## src/rtl/shift_reg8_seq_if.sv

```systemverilog
// Control/data bundle for the burst-capable universal shift register.
// The master drives the op/burst request; the slave returns register state.
interface shift_reg8_seq_if #(
    parameter int unsigned WIDTH = 8,
    parameter int unsigned CNT_W = 3
);
    logic [1:0]       op;
    logic [WIDTH-1:0] d_in;
    logic             sin_l;
    logic             sin_r;
    logic             start;
    logic             dir;
    logic [CNT_W-1:0] amt;
    logic [WIDTH-1:0] q;
    logic             busy;
    logic             done;

    modport master (
        output op, d_in, sin_l, sin_r, start, dir, amt,
        input  q, busy, done
    );

    modport slave (
        input  op, d_in, sin_l, sin_r, start, dir, amt,
        output q, busy, done
    );
endinterface

```

## src/rtl/shift_reg8_seq.sv

```systemverilog
// Universal shift register (hold/shr/shl/load per-bit 4:1 mux) with a burst
// controller that shifts N positions, one per cycle, reporting busy/done.
module shift_reg8_seq #(
    parameter int unsigned WIDTH = 8,
    parameter int unsigned CNT_W = 3
) (
    input  logic             clk,
    input  logic             reset_n,
    shift_reg8_seq_if.slave  bus
);

    typedef enum logic [1:0] {
        IDLE  = 2'b00,
        SHIFT = 2'b01,
        DONE  = 2'b10
    } state_t;

    typedef enum logic [1:0] {
        SEL_HOLD = 2'b00,
        SEL_SHR  = 2'b01,
        SEL_SHL  = 2'b10,
        SEL_LOAD = 2'b11
    } sel_t;

    state_t           state_q, state_d;
    logic [WIDTH-1:0] q_q, q_d;
    logic             busy_q, busy_d;
    logic             done_q, done_d;
    logic [CNT_W-1:0] cnt_q, cnt_d;
    logic             dir_q, dir_d;
    sel_t             sel_c;
    logic [WIDTH-1:0] shr_c;
    logic [WIDTH-1:0] shl_c;

    // Per-bit 4:1 selector shared by direct ops and burst steps
    function automatic logic mux4(
        input logic hold_b,
        input logic shr_b,
        input logic shl_b,
        input logic load_b,
        input sel_t sel
    );
        logic r;
        case (sel)
            SEL_HOLD: r = hold_b;
            SEL_SHR:  r = shr_b;
            SEL_SHL:  r = shl_b;
            SEL_LOAD: r = load_b;
            default:  r = hold_b;
        endcase
        return r;
    endfunction

    // State and output registers
    always_ff @(posedge clk or negedge reset_n) begin
        if (!reset_n) begin
            state_q <= IDLE;
            q_q     <= '0;
            busy_q  <= 1'b0;
            done_q  <= 1'b0;
            cnt_q   <= '0;
            dir_q   <= 1'b0;
        end else begin
            state_q <= state_d;
            q_q     <= q_d;
            busy_q  <= busy_d;
            done_q  <= done_d;
            cnt_q   <= cnt_d;
            dir_q   <= dir_d;
        end
    end

    // Next state, mux select and next busy/done; start takes priority over op
    always_comb begin
        state_d = state_q;
        cnt_d   = cnt_q;
        dir_d   = dir_q;
        busy_d  = 1'b0;
        done_d  = 1'b0;
        sel_c   = SEL_HOLD;
        case (state_q)
            IDLE: begin
                if (bus.start) begin
                    if (bus.amt != '0) begin
                        state_d = SHIFT;
                        cnt_d   = bus.amt;
                        dir_d   = bus.dir;
                        busy_d  = 1'b1;
                    end else begin
                        state_d = DONE;
                        done_d  = 1'b1;
                    end
                end else begin
                    sel_c = sel_t'(bus.op);
                end
            end
            SHIFT: begin
                sel_c = dir_q ? SEL_SHL : SEL_SHR;
                cnt_d = cnt_q - CNT_W'(1);
                if (cnt_q == CNT_W'(1)) begin
                    state_d = DONE;
                    done_d  = 1'b1;
                    dir_d   = 1'b0;
                end else begin
                    busy_d  = 1'b1;
                end
            end
            DONE: begin
                state_d = IDLE;
            end
            default: begin
                state_d = IDLE;
            end
        endcase
    end

    // Datapath: fill bits are sampled on every shifting edge
    always_comb begin
        shr_c = {bus.sin_l, q_q[WIDTH-1:1]};
        shl_c = {q_q[WIDTH-2:0], bus.sin_r};
        q_d   = q_q;
        for (int i = 0; i < int'(WIDTH); i++) begin
            q_d[i] = mux4(q_q[i], shr_c[i], shl_c[i], bus.d_in[i], sel_c);
        end
    end

    assign bus.q    = q_q;
    assign bus.busy = busy_q;
    assign bus.done = done_q;

    busy_done_excl: assert property (@(posedge clk) disable iff (!reset_n)
        !(busy_q && done_q));

endmodule
```

## src/flat_wrapper.sv

```systemverilog
// flat-port wrapper written by rule: the top's interface ports become plain ports
module shift_reg8_seq_flat 
#(
    parameter int unsigned WIDTH = 8,
    parameter int unsigned CNT_W = 3
)
  (clk, reset_n, bus_op, bus_d_in, bus_sin_l, bus_sin_r, bus_start, bus_dir, bus_amt, bus_q, bus_busy, bus_done);
  shift_reg8_seq_if #(.WIDTH(WIDTH), .CNT_W(CNT_W)) bus_i ();
  input  logic clk;
  input  logic reset_n;
  input wire logic [$bits(bus_i.op)-1:0] bus_op;
  input wire logic [$bits(bus_i.d_in)-1:0] bus_d_in;
  input wire logic [$bits(bus_i.sin_l)-1:0] bus_sin_l;
  input wire logic [$bits(bus_i.sin_r)-1:0] bus_sin_r;
  input wire logic [$bits(bus_i.start)-1:0] bus_start;
  input wire logic [$bits(bus_i.dir)-1:0] bus_dir;
  input wire logic [$bits(bus_i.amt)-1:0] bus_amt;
  output wire logic [$bits(bus_i.q)-1:0] bus_q;
  output wire logic [$bits(bus_i.busy)-1:0] bus_busy;
  output wire logic [$bits(bus_i.done)-1:0] bus_done;
  assign bus_i.op = bus_op;
  assign bus_i.d_in = bus_d_in;
  assign bus_i.sin_l = bus_sin_l;
  assign bus_i.sin_r = bus_sin_r;
  assign bus_i.start = bus_start;
  assign bus_i.dir = bus_dir;
  assign bus_i.amt = bus_amt;
  assign bus_q = bus_i.q;
  assign bus_busy = bus_i.busy;
  assign bus_done = bus_i.done;
  shift_reg8_seq #(.WIDTH(WIDTH), .CNT_W(CNT_W)) u_core (.clk(clk), .reset_n(reset_n), .bus(bus_i));
endmodule
```

## config.mk

```make
export PLATFORM = ihp-sg13g2
export DESIGN_NAME = shift_reg8_seq_flat
export DESIGN_NICKNAME = d
export VERILOG_FILES = /design/src/rtl/shift_reg8_seq_if.sv /design/src/rtl/shift_reg8_seq.sv /design/src/flat_wrapper.sv
export SDC_FILE = /design/constraint.sdc
export NUM_CORES = 1
export LEC_CHECK = 0
export BUFFER_PORTS_ARGS = -buffer_cell sg13g2_buf_4
export CORE_ASPECT_RATIO = 1.1
export CORE_MARGIN = 20
export CORE_UTILIZATION = 35
export CTS_CLUSTER_SIZE = 7
export DETAILED_ROUTE_END_ITERATION = 8
export PLACE_DENSITY = 0.6
export SKIP_CTS_REPAIR_TIMING = 1
export SLEW_MARGIN = 20
export SYNTH_ARGS = -nofsm -noshare
export SYNTH_HDL_FRONTEND = slang
export SYNTH_SLANG_ARGS = --single-unit
```

## constraint.sdc

```tcl
create_clock -name clk -period 1.55 [get_ports clk]
set_clock_uncertainty 0.05 [all_clocks]
set_input_delay 0.0775 -clock clk [delete_from_list [all_inputs] [get_ports clk]]
set_output_delay 0.0775 -clock clk [all_outputs]
set_load 0.02 [all_outputs]
```

==> results.toml, run 1 <==
[setup_path]
crit_arrival_ns = 1.29
cpMostUsedCell = "mux2_1"
slowest_stage = "dfrbpq_1"
setup.worst_path.end = "u_core.bus.q[4]$_DFFE_PN0N_"
rr_startpoint = "u_core.state_q[0]$_DFFE_PN0P_"
reg2regPathDepth = 5
crit_chain = "buf_1 > nor2_2 > a22oi_1 > mux2_1 > mux2_1"
path_max_fanout = 8
regToRegSetupSlack_ns = 0.28
worst_setup_path_end_kind = "flip-flop"
r2r-end = "u_core.bus.q[4]$_DFFE_PN0N_"
startpoint = "u_core.state_q[0]$_DFFE_PN0P_"
critPathRequiredTime_ns = 1.57
max_stage_delay_ns = 0.26
setup.worst_path.class = "flip-flop to flip-flop"
start_kind = "flip-flop"

[power]
vdd_drop_max_v = 0.005336
p_leak_nw = 164.5
finalPower_w = 0.002091
powerDensity_nw_per_um2 = 963.5

[layout]
final_cells = 126
diodes = 0
layout-drive-gt1-share_pct = 30.95
fin_nets = 147
area_delta_synth_final_pct = 23.30

[floorplanning]
coreArea_sq_um = 4572
dieArea_sq_um = 12310
row_count = 18
nWellTaps = 0
die_h_microns = 114.4
fp.dieW_microns = 107.6
initial_core_util_pct = 38.49
num_io_pins = 29

[global_route]
track_usage_pct = 4.178
grt_pass1_wl_microns = 5328
first_global_vias = 817
antenna_found_initial = 0
grt.overflow.total = 0
grt_max_degree = 9

[cts]
worstSkewPairLatency_ns = 0.19
cts_tree = "built"
htree_levels = 2
cts_root_buffer = "buf_2"
clk_path_buf_depth = 2
cts-buffers-inserted = 5
cts_sinks = 16
cts.clk_slew.worst_paths_ns = 0.05

[logic_synthesis]
synthCells = 91
synth_fp_nets = 110
yosysTopAreaCell = "dfrbpq_1"
synth_area_sq_um = 1760
yosysTopAreaCellShare_pct = 44.54
netlist-cell-type-count = 21
netlist_top_cells_area = "dfrbpq_1 (45%), mux2_1 (26%), buf_8 (5.4%), o21ai_1 (4.6%), a22oi_1 (2.5%)"
ys_ff_latch = 16
ys.warnings.count = 1
seq_area_frac_synth_pct = 44.54
syn_area_per_cell_sq_um = 19.34

[placed_design]
dp_hpwl_microns = 2786
dpl.cell_count = 120
portBuffers = 28
gp_congestion = 0.5152

[sta]
hold_ws_ns = 0.04126
max_freq_ghz = 0.7892
fin_crit_ns = 1.267
slew_headroom_pct = 86.83
setup_viol = 0
fin_tns_setup_ns = 0
tightest_slew_ns = 0.3303
rsz0062_at_grt = "no"
hold_viol_final = 0
drv_slew = 0
drv_fanout = 0
post-route-period-util_pct = 81.75

[routing]
wl_microns = 3355
wire_per_inst_microns = 26.63
viasPerCell = 6.071
first_pass_iters = 4
drtIter0Drc = 54
ant_nets = 0
route.detailed.drc = 0
vias = 765

[flow_run]
maxCapViolations = 0

[run_status]
status = "finished clean"

[hold_path]
hold_path.class = "primary input to flip-flop"
hp-start = "bus_amt[1]"
flip-flops by register name, summed over array words and instances (netlist names):
register,count
u_core.bus.q,8
u_core.cnt_q,3
u_core.state_q,2
u_core.bus.busy,1
u_core.bus.done,1
u_core.dir_q,1
critical path, delay by kind of cell, from the launching register on:
family          cells  cell delay, ns
mux                 2            0.33
buf+inv             1            0.20
compound gates      1            0.22
flops               1            0.26
simple gates        1            0.10
routing by layer:
metal / wire length [microns] / GRT usage, % / vias up
Metal4: 30 / 0 / 0
Metal1: - / - / 407
Metal2: 1737 / 10.04 / 349
Metal3: 1587 / 7.012 / 9
Metal5: 0 / 0 / -
metrics by stage:
| step | util [%] | worst slack [ns] | instance area (sq um) |
|---|---|---|---|
| 3_5_place_dp | 46.11 | 0.2951 | 2108 |
| 6_report | 47.46 | 0.2829 | 2170 |
| 5_1_grt | 47.46 | 0.1524 | 2170 |
| 2_1_floorplan | - | 0.4997 | 1760 |
| 3_3_place_gp | 46.11 | 0.2775 | 2108 |
| 4_1_cts | 47.10 | 0.2764 | 2154 |
layout make-up:
class / count / area [sq um]
multi-input cells: 66 / 852.8
fillers: 271 / 2402
clock buffers: 5 / 45.36
repair buffers: 35 / 466.3
inverters: 4 / 21.77
flip-flops and latches: 16 / 783.8
placed cells by master (no fill, tap or decap), types with 4 or more instances in the layout:
master / n
nand3_1: 4
buf_4: 28
buf_2: 5
dfrbpq_1: 16
a22oi_1: 4
inv_1: 4
buf_1: 6
o21ai_1: 9
mux2_1: 25
cell usage after synthesis:
cell type	instances
nor2b_2	1
nand3_1	4
or2_2	1
nor3_1	3
a22oi_1	4
nor2_2	3
mux2_1	25
or3_1	1
and2_1	1
nand4_1	1
nor2_1	3
buf_8	4
nand2b_1	2
nand3b_1	1
nor2b_1	3
nand2b_2	1
o21ai_1	9
a21oi_1	3
buf_1	1
dfrbpq_1	16
inv_1	4
power by group:
group	switching (W)	internal (W)
Clock	0.0000861	0.0000636
Combinational	0.000390	0.000573
Sequential	0.000127	0.000851
how the worst min path moves through the flow:
stage	end	slack (ns)	cells after the start
floorplan	u_core.bus.busy$_DFF_PN0_	0.12	0
global placement	u_core.cnt_q[0]$_DFFE_PN0P_	0.21	1
detailed placement	u_core.bus.busy$_DFF_PN0_	0.21	1
CTS	u_core.bus.busy$_DFF_PN0_	0.02	1
global route	u_core.cnt_q[1]$_DFFE_PN0P_	0.03	3
finish	u_core.cnt_q[1]$_DFFE_PN0P_	0.04	3
kinds of logic after synthesis:
group / synth area share (%)
AO/OA/AOI/OAI: 8.652
multiplexers: 25.78
flip-flops: 44.54
AND/OR/NAND/NOR: 14.02
buffers and inverters: 7.011
(Power assumes the default switching activity.)
==> run 2, diff against run 1 <==
==> constraint.sdc (replaced) <==
create_clock -name clk -period 1.3 [get_ports clk]
set_clock_uncertainty 0.05 [all_clocks]
set_input_delay 0.065 -clock clk [delete_from_list [all_inputs] [get_ports clk]]
set_output_delay 0.065 -clock clk [all_outputs]
set_load 0.02 [all_outputs]
==> results.toml, run 2 (synthesized netlist as in run 1, its figures left out) <==
[run_status]
status = "finished clean"

[floorplanning]
die_h_microns = 114.4
row_count = 18
nWellTaps = 0
fp.dieW_microns = 107.6
coreArea_sq_um = 4572
initial_core_util_pct = 38.49
num_io_pins = 29
dieArea_sq_um = 12310

[sta]
tightest_slew_ns = 0.3674
fin_tns_setup_ns = 0
max_freq_ghz = 0.8186
hold_viol_final = 0
slew_headroom_pct = 85.35
setup_viol = 0
post-route-period-util_pct = 93.97
fin_crit_ns = 1.222
drv_fanout = 0
drv_slew = 0
rsz0062_at_grt = "no"

[global_route]
track_usage_pct = 4.134
grt_pass1_wl_microns = 5292
use_metal2_pct = 10.56
grt-busiest-layer = "Metal2"
grt_max_degree = 9
grt.overflow.total = 0
antenna_found_initial = 0
use_metal4_pct = 0
grtUsagemetal3_pct = 6.463
first_global_vias = 787

[setup_path]
max_stage_delay_ns = 0.28
critPathRequiredTime_ns = 1.31
setup.worst_path.class = "flip-flop to flip-flop"
path_max_fanout = 8
start_kind = "flip-flop"
crit_chain = "or2_2 > o21ai_1 > buf_2 > mux2_1"
slowest_stage = "o21ai_1"
setup.worst_path.end = "u_core.bus.q[4]$_DFFE_PN0N_"
startpoint = "u_core.state_q[0]$_DFFE_PN0P_"
worst_setup_path_end_kind = "flip-flop"
reg2regPathDepth = 4
regToRegSetupSlack_ns = 0.08
r2r-end = "u_core.bus.q[4]$_DFFE_PN0N_"
rr_startpoint = "u_core.state_q[0]$_DFFE_PN0P_"
crit_arrival_ns = 1.23

[placed_design]
dpl.cell_count = 121
dp_hpwl_microns = 2927
gp_congestion = 0.5148
portBuffers = 28

[layout]
final_common_cell = "buf_4"
fin_nets = 147
area_delta_synth_final_pct = 22.89
post-route-util_pct = 47.30
largest_reg_flops = 8
layout-drive-gt1-share_pct = 31.75
n_fill_cell = 263
final_cell_mix = "buf_4 (28), mux2_1 (25), dfrbpq_1 (16)"
final_cells = 126
diodes = 0

[cts]
clk_path_buf_depth = 2
cts_tree = "built"
cts_root_buffer = "buf_2"
cts-buffers-inserted = 5
worstSkewPairLatency_ns = 0.18
cts.clk_slew.worst_paths_ns = 0.06
cts_sinks = 16
htree_levels = 2

[power]
vdd_drop_max_v = 0.007202
powerDensity_nw_per_um2 = 1154
p_leak_nw = 166.3

[routing]
drtIter0Drc = 36
vias = 732
first_pass_iters = 4
viasPerCell = 5.810
wire_per_inst_microns = 27.17
ant_nets = 0
wl_microns = 3423
route.detailed.drc = 0

[flow_run]
maxCapViolations = 0

[hold_path]
hold_path.class = "primary input to asynchronous set/reset pin"
## run 2: worst max-delay path: cells and delay by family, from the launching register on
| kind | cells | cell delay [ns] |
|---|---|---|
| muxes | 1 | 0.16 |
| and+or+nand+nor | 1 | 0.16 |
| DFF | 1 | 0.26 |
| buffers and inverters | 1 | 0.19 |
| AOI/OAI and AO/OA | 1 | 0.28 |
## run 2: cell type report
cell class | count | area, sq um | share of cell area, %
Sequential cell | 16 | 783.8 | 36.24
Inverter | 4 | 21.77 | 1.007
Multi-Input combinational cell | 66 | 852.8 | 39.43
Clock buffer | 5 | 45.36 | 2.097
Timing Repair Buffer | 35 | 459.0 | 21.22
## run 2: power by group
part | internal, W | total [W] | switching (W)
combinational | 0.000688 | 0.00115 | 0.000462
clock | 0.0000760 | 0.000179 | 0.000103
sequential | 0.00101 | 0.00117 | 0.000151
## run 2: metal layers
layer,share of wire [%],routed length [microns]
Metal2,55,1877
Metal3,45,1536
Metal4,0.26,9
Metal5,0,0
## run 2: worst min-delay path by stage
| stage | from | endpoint | depth (start not counted) |
|---|---|---|---|
| after floorplan | reset_n | u_core.bus.busy$_DFF_PN0_ | 0 |
| after global placement | reset_n | u_core.cnt_q[1]$_DFFE_PN0P_ | 1 |
| after detailed placement | reset_n | u_core.cnt_q[0]$_DFFE_PN0P_ | 1 |
| after CTS | reset_n | u_core.cnt_q[0]$_DFFE_PN0P_ | 1 |
| after global routing | reset_n | u_core.cnt_q[0]$_DFFE_PN0P_ | 1 |
| final | reset_n | u_core.cnt_q[0]$_DFFE_PN0P_ | 1 |
## run 2: stage by stage
stage	hold slack [ns]	power [W]	cell area [sq um]	setup slack, ns
global route	0.001200	0.002642	2163	0.02567
finish	0.01824	0.002496	2163	0.07834
floorplan	0.1120	0.002044	1760	0.2497
CTS	0.01306	0.002522	2163	0.09038
global placement	0.1977	0.002322	2117	0.1237
detailed placement	0.1987	0.002342	2117	0.1192
==> run 3, diff against run 2 <==
--- a/config.mk
+++ b/config.mk
@@ -6,11 +6,13 @@
 export NUM_CORES = 1
 export LEC_CHECK = 0
 export BUFFER_PORTS_ARGS = -buffer_cell sg13g2_buf_4
+export CAP_MARGIN = 20
 export CORE_ASPECT_RATIO = 1.1
 export CORE_MARGIN = 20
 export CORE_UTILIZATION = 35
 export CTS_CLUSTER_SIZE = 7
 export DETAILED_ROUTE_END_ITERATION = 8
+export GPL_TIMING_DRIVEN = 0
 export PLACE_DENSITY = 0.6
 export SKIP_CTS_REPAIR_TIMING = 1
 export SLEW_MARGIN = 20
==> constraint.sdc (replaced) <==
create_clock -name clk -period 1.3 [get_ports clk]
set_clock_uncertainty 0.05 [all_clocks]
set_input_delay 0.065 -clock clk [delete_from_list [all_inputs] [get_ports clk]]
set_output_delay 0.065 -clock clk [all_outputs]
set_load 0.1 [all_outputs]
==> results.toml, run 3 (synthesized netlist as in run 1, its figures left out) <==
[global_route]
grt_pass1_wl_microns = 5421
grt.overflow.total = 0
first_global_vias = 856
grt_max_degree = 9
track_usage_pct = 4.256
antenna_found_initial = 0

[setup_path]
regToRegSetupSlack_ns = 0.09
rr_startpoint = "u_core.state_q[0]$_DFFE_PN0P_"
critPathRequiredTime_ns = 1.32
worst_setup_path_end_kind = "flip-flop"
r2r-end = "u_core.bus.q[0]$_DFFE_PN0N_"
start_kind = "flip-flop"
path_max_fanout = 8
crit_arrival_ns = 1.23
reg2regPathDepth = 7
setup.worst_path.class = "flip-flop to flip-flop"

[hold_path]
min_to = "u_core.cnt_q[1]$_DFFE_PN0P_"
hold_path.class = "primary input to flip-flop"
hp-start = "bus_amt[1]"
hold_depth = 3

[sta]
hold_ws_ns = 0.02563
hold_viol_final = 0
fin_crit_ns = 1.208
max_freq_ghz = 0.8281
rsz0062_at_grt = "no"
drv_fanout = 0
finalWorstSetupSlack_ns = 0.09247
slew_headroom_pct = 88.39
tightest_slew_ns = 0.2911
drv_slew = 0
setup_viol = 0
post-route-period-util_pct = 92.89

[placed_design]
gp_congestion = 0.5125
dp_hpwl_microns = 2879
place_ws_ns = -0.01538
portBuffers = 27

[cts]
cts-buffers-inserted = 5
clk_path_buf_depth = 2
cts_sinks = 16
htree_levels = 2
cts_tree = "built"
cts.clk_slew.worst_paths_ns = 0.05
cts_root_buffer = "buf_2"
worstSkewPairLatency_ns = 0.19

[floorplanning]
dieArea_sq_um = 12310
coreArea_sq_um = 4572
num_io_pins = 29
nWellTaps = 0
fp.dieW_microns = 107.6
initial_core_util_pct = 38.49
row_count = 18
die_h_microns = 114.4

[power]
finalPower_w = 0.003047
p_leak_nw = 158.7
powerDensity_nw_per_um2 = 1346
vdd_drop_max_v = 0.004765

[routing]
route.detailed.drc = 0
first_pass_iters = 4
vias = 787
wl_metal3_microns = 1664
dr_wl_metal4_microns = 32
wl_microns = 3505
wire_per_inst_microns = 26.96
viasPerCell = 6.054
ant_nets = 0
drtIter0Drc = 30
metal2Wirelength_microns = 1807

[layout]
layout-drive-gt1-share_pct = 35.38
final_cell_mix = "buf_4 (27), mux2_1 (25), dfrbpq_1 (15)"
diodes = 0
area_delta_synth_final_pct = 28.66
final_common_cell = "buf_4"
fin_nets = 151
largest_reg_flops = 8

[flow_run]
maxCapViolations = 0

[run_status]
status = "finished clean"
## run 3: cell types whose count changed in the layout (fill, tap and decap cells not counted), sizes merged
cell         change
buf              +3
dlygate4sd3      +1
## run 3: worst max-delay path by stage
stage | slack (ns) | from | endpoint
finish | 0.09 | u_core.state_q[0]$_DFFE_PN0P_ | u_core.bus.q[0]$_DFFE_PN0N_
CTS | -0.04 | u_core.state_q[1]$_DFFE_PN0P_ | u_core.bus.q[2]$_DFFE_PN0N_
floorplan | 0.25 | u_core.state_q[0]$_DFFE_PN0P_ | u_core.bus.q[6]$_DFFE_PN0N_
global route | 0.02 | u_core.state_q[0]$_DFFE_PN0P_ | u_core.bus.q[0]$_DFFE_PN0N_
global placement | 0.17 | u_core.state_q[0]$_DFFE_PN0P_ | u_core.bus.q[0]$_DFFE_PN0N_
detailed placement | -0.02 | u_core.state_q[1]$_DFFE_PN0P_ | u_core.bus.q[2]$_DFFE_PN0N_
## run 3: report_power, final
part	switching [W]	total [W]	internal, W
registers	0.000148	0.00117	0.00102
logic	0.000914	0.00170	0.000783
clock network	0.000109	0.000185	0.0000760
total	0.00117	0.00305	0.00188
## run 3: worst max-delay path, cell delays in order (launching register included)
cell and delay (ns):
dfrbpq_2 0.23, buf_8 0.09, buf_2 0.11, nand3b_1 0.13, o21ai_1 0.09, buf_8 0.13
mux2_1 0.16, mux2_1 0.12
## run 3: final cells by class
type / instances / area, sq um
buffer: 5 / 101.6
clock buffer: 5 / 45.36
fill: 276 / 2308
inverter: 4 / 21.77
multi-input combinational: 66 / 852.8
sequential: 16 / 785.6
timing repair buffer: 34 / 457.2
## run 3: metrics by stage
step	instances	TNS (ns)	util, %	area [sq um]
floorplan	91	0	-	1760
global placement	118	0	47.06	2152
detailed placement	123	-0.04053	47.86	2188
CTS	128	-0.1557	48.85	2234
global route	130	0	49.52	2264
finish	130	0	49.52	2264
## run 3: routing by layer
metal | share of wire [%] | vias up | track usage [%]
Metal5 | 0 | - | 0
Metal4 | 0.91 | 0 | 0
Metal3 | 47 | 12 | 7.134
Metal1 | - | 415 | -
Metal2 | 52 | 360 | 10.24
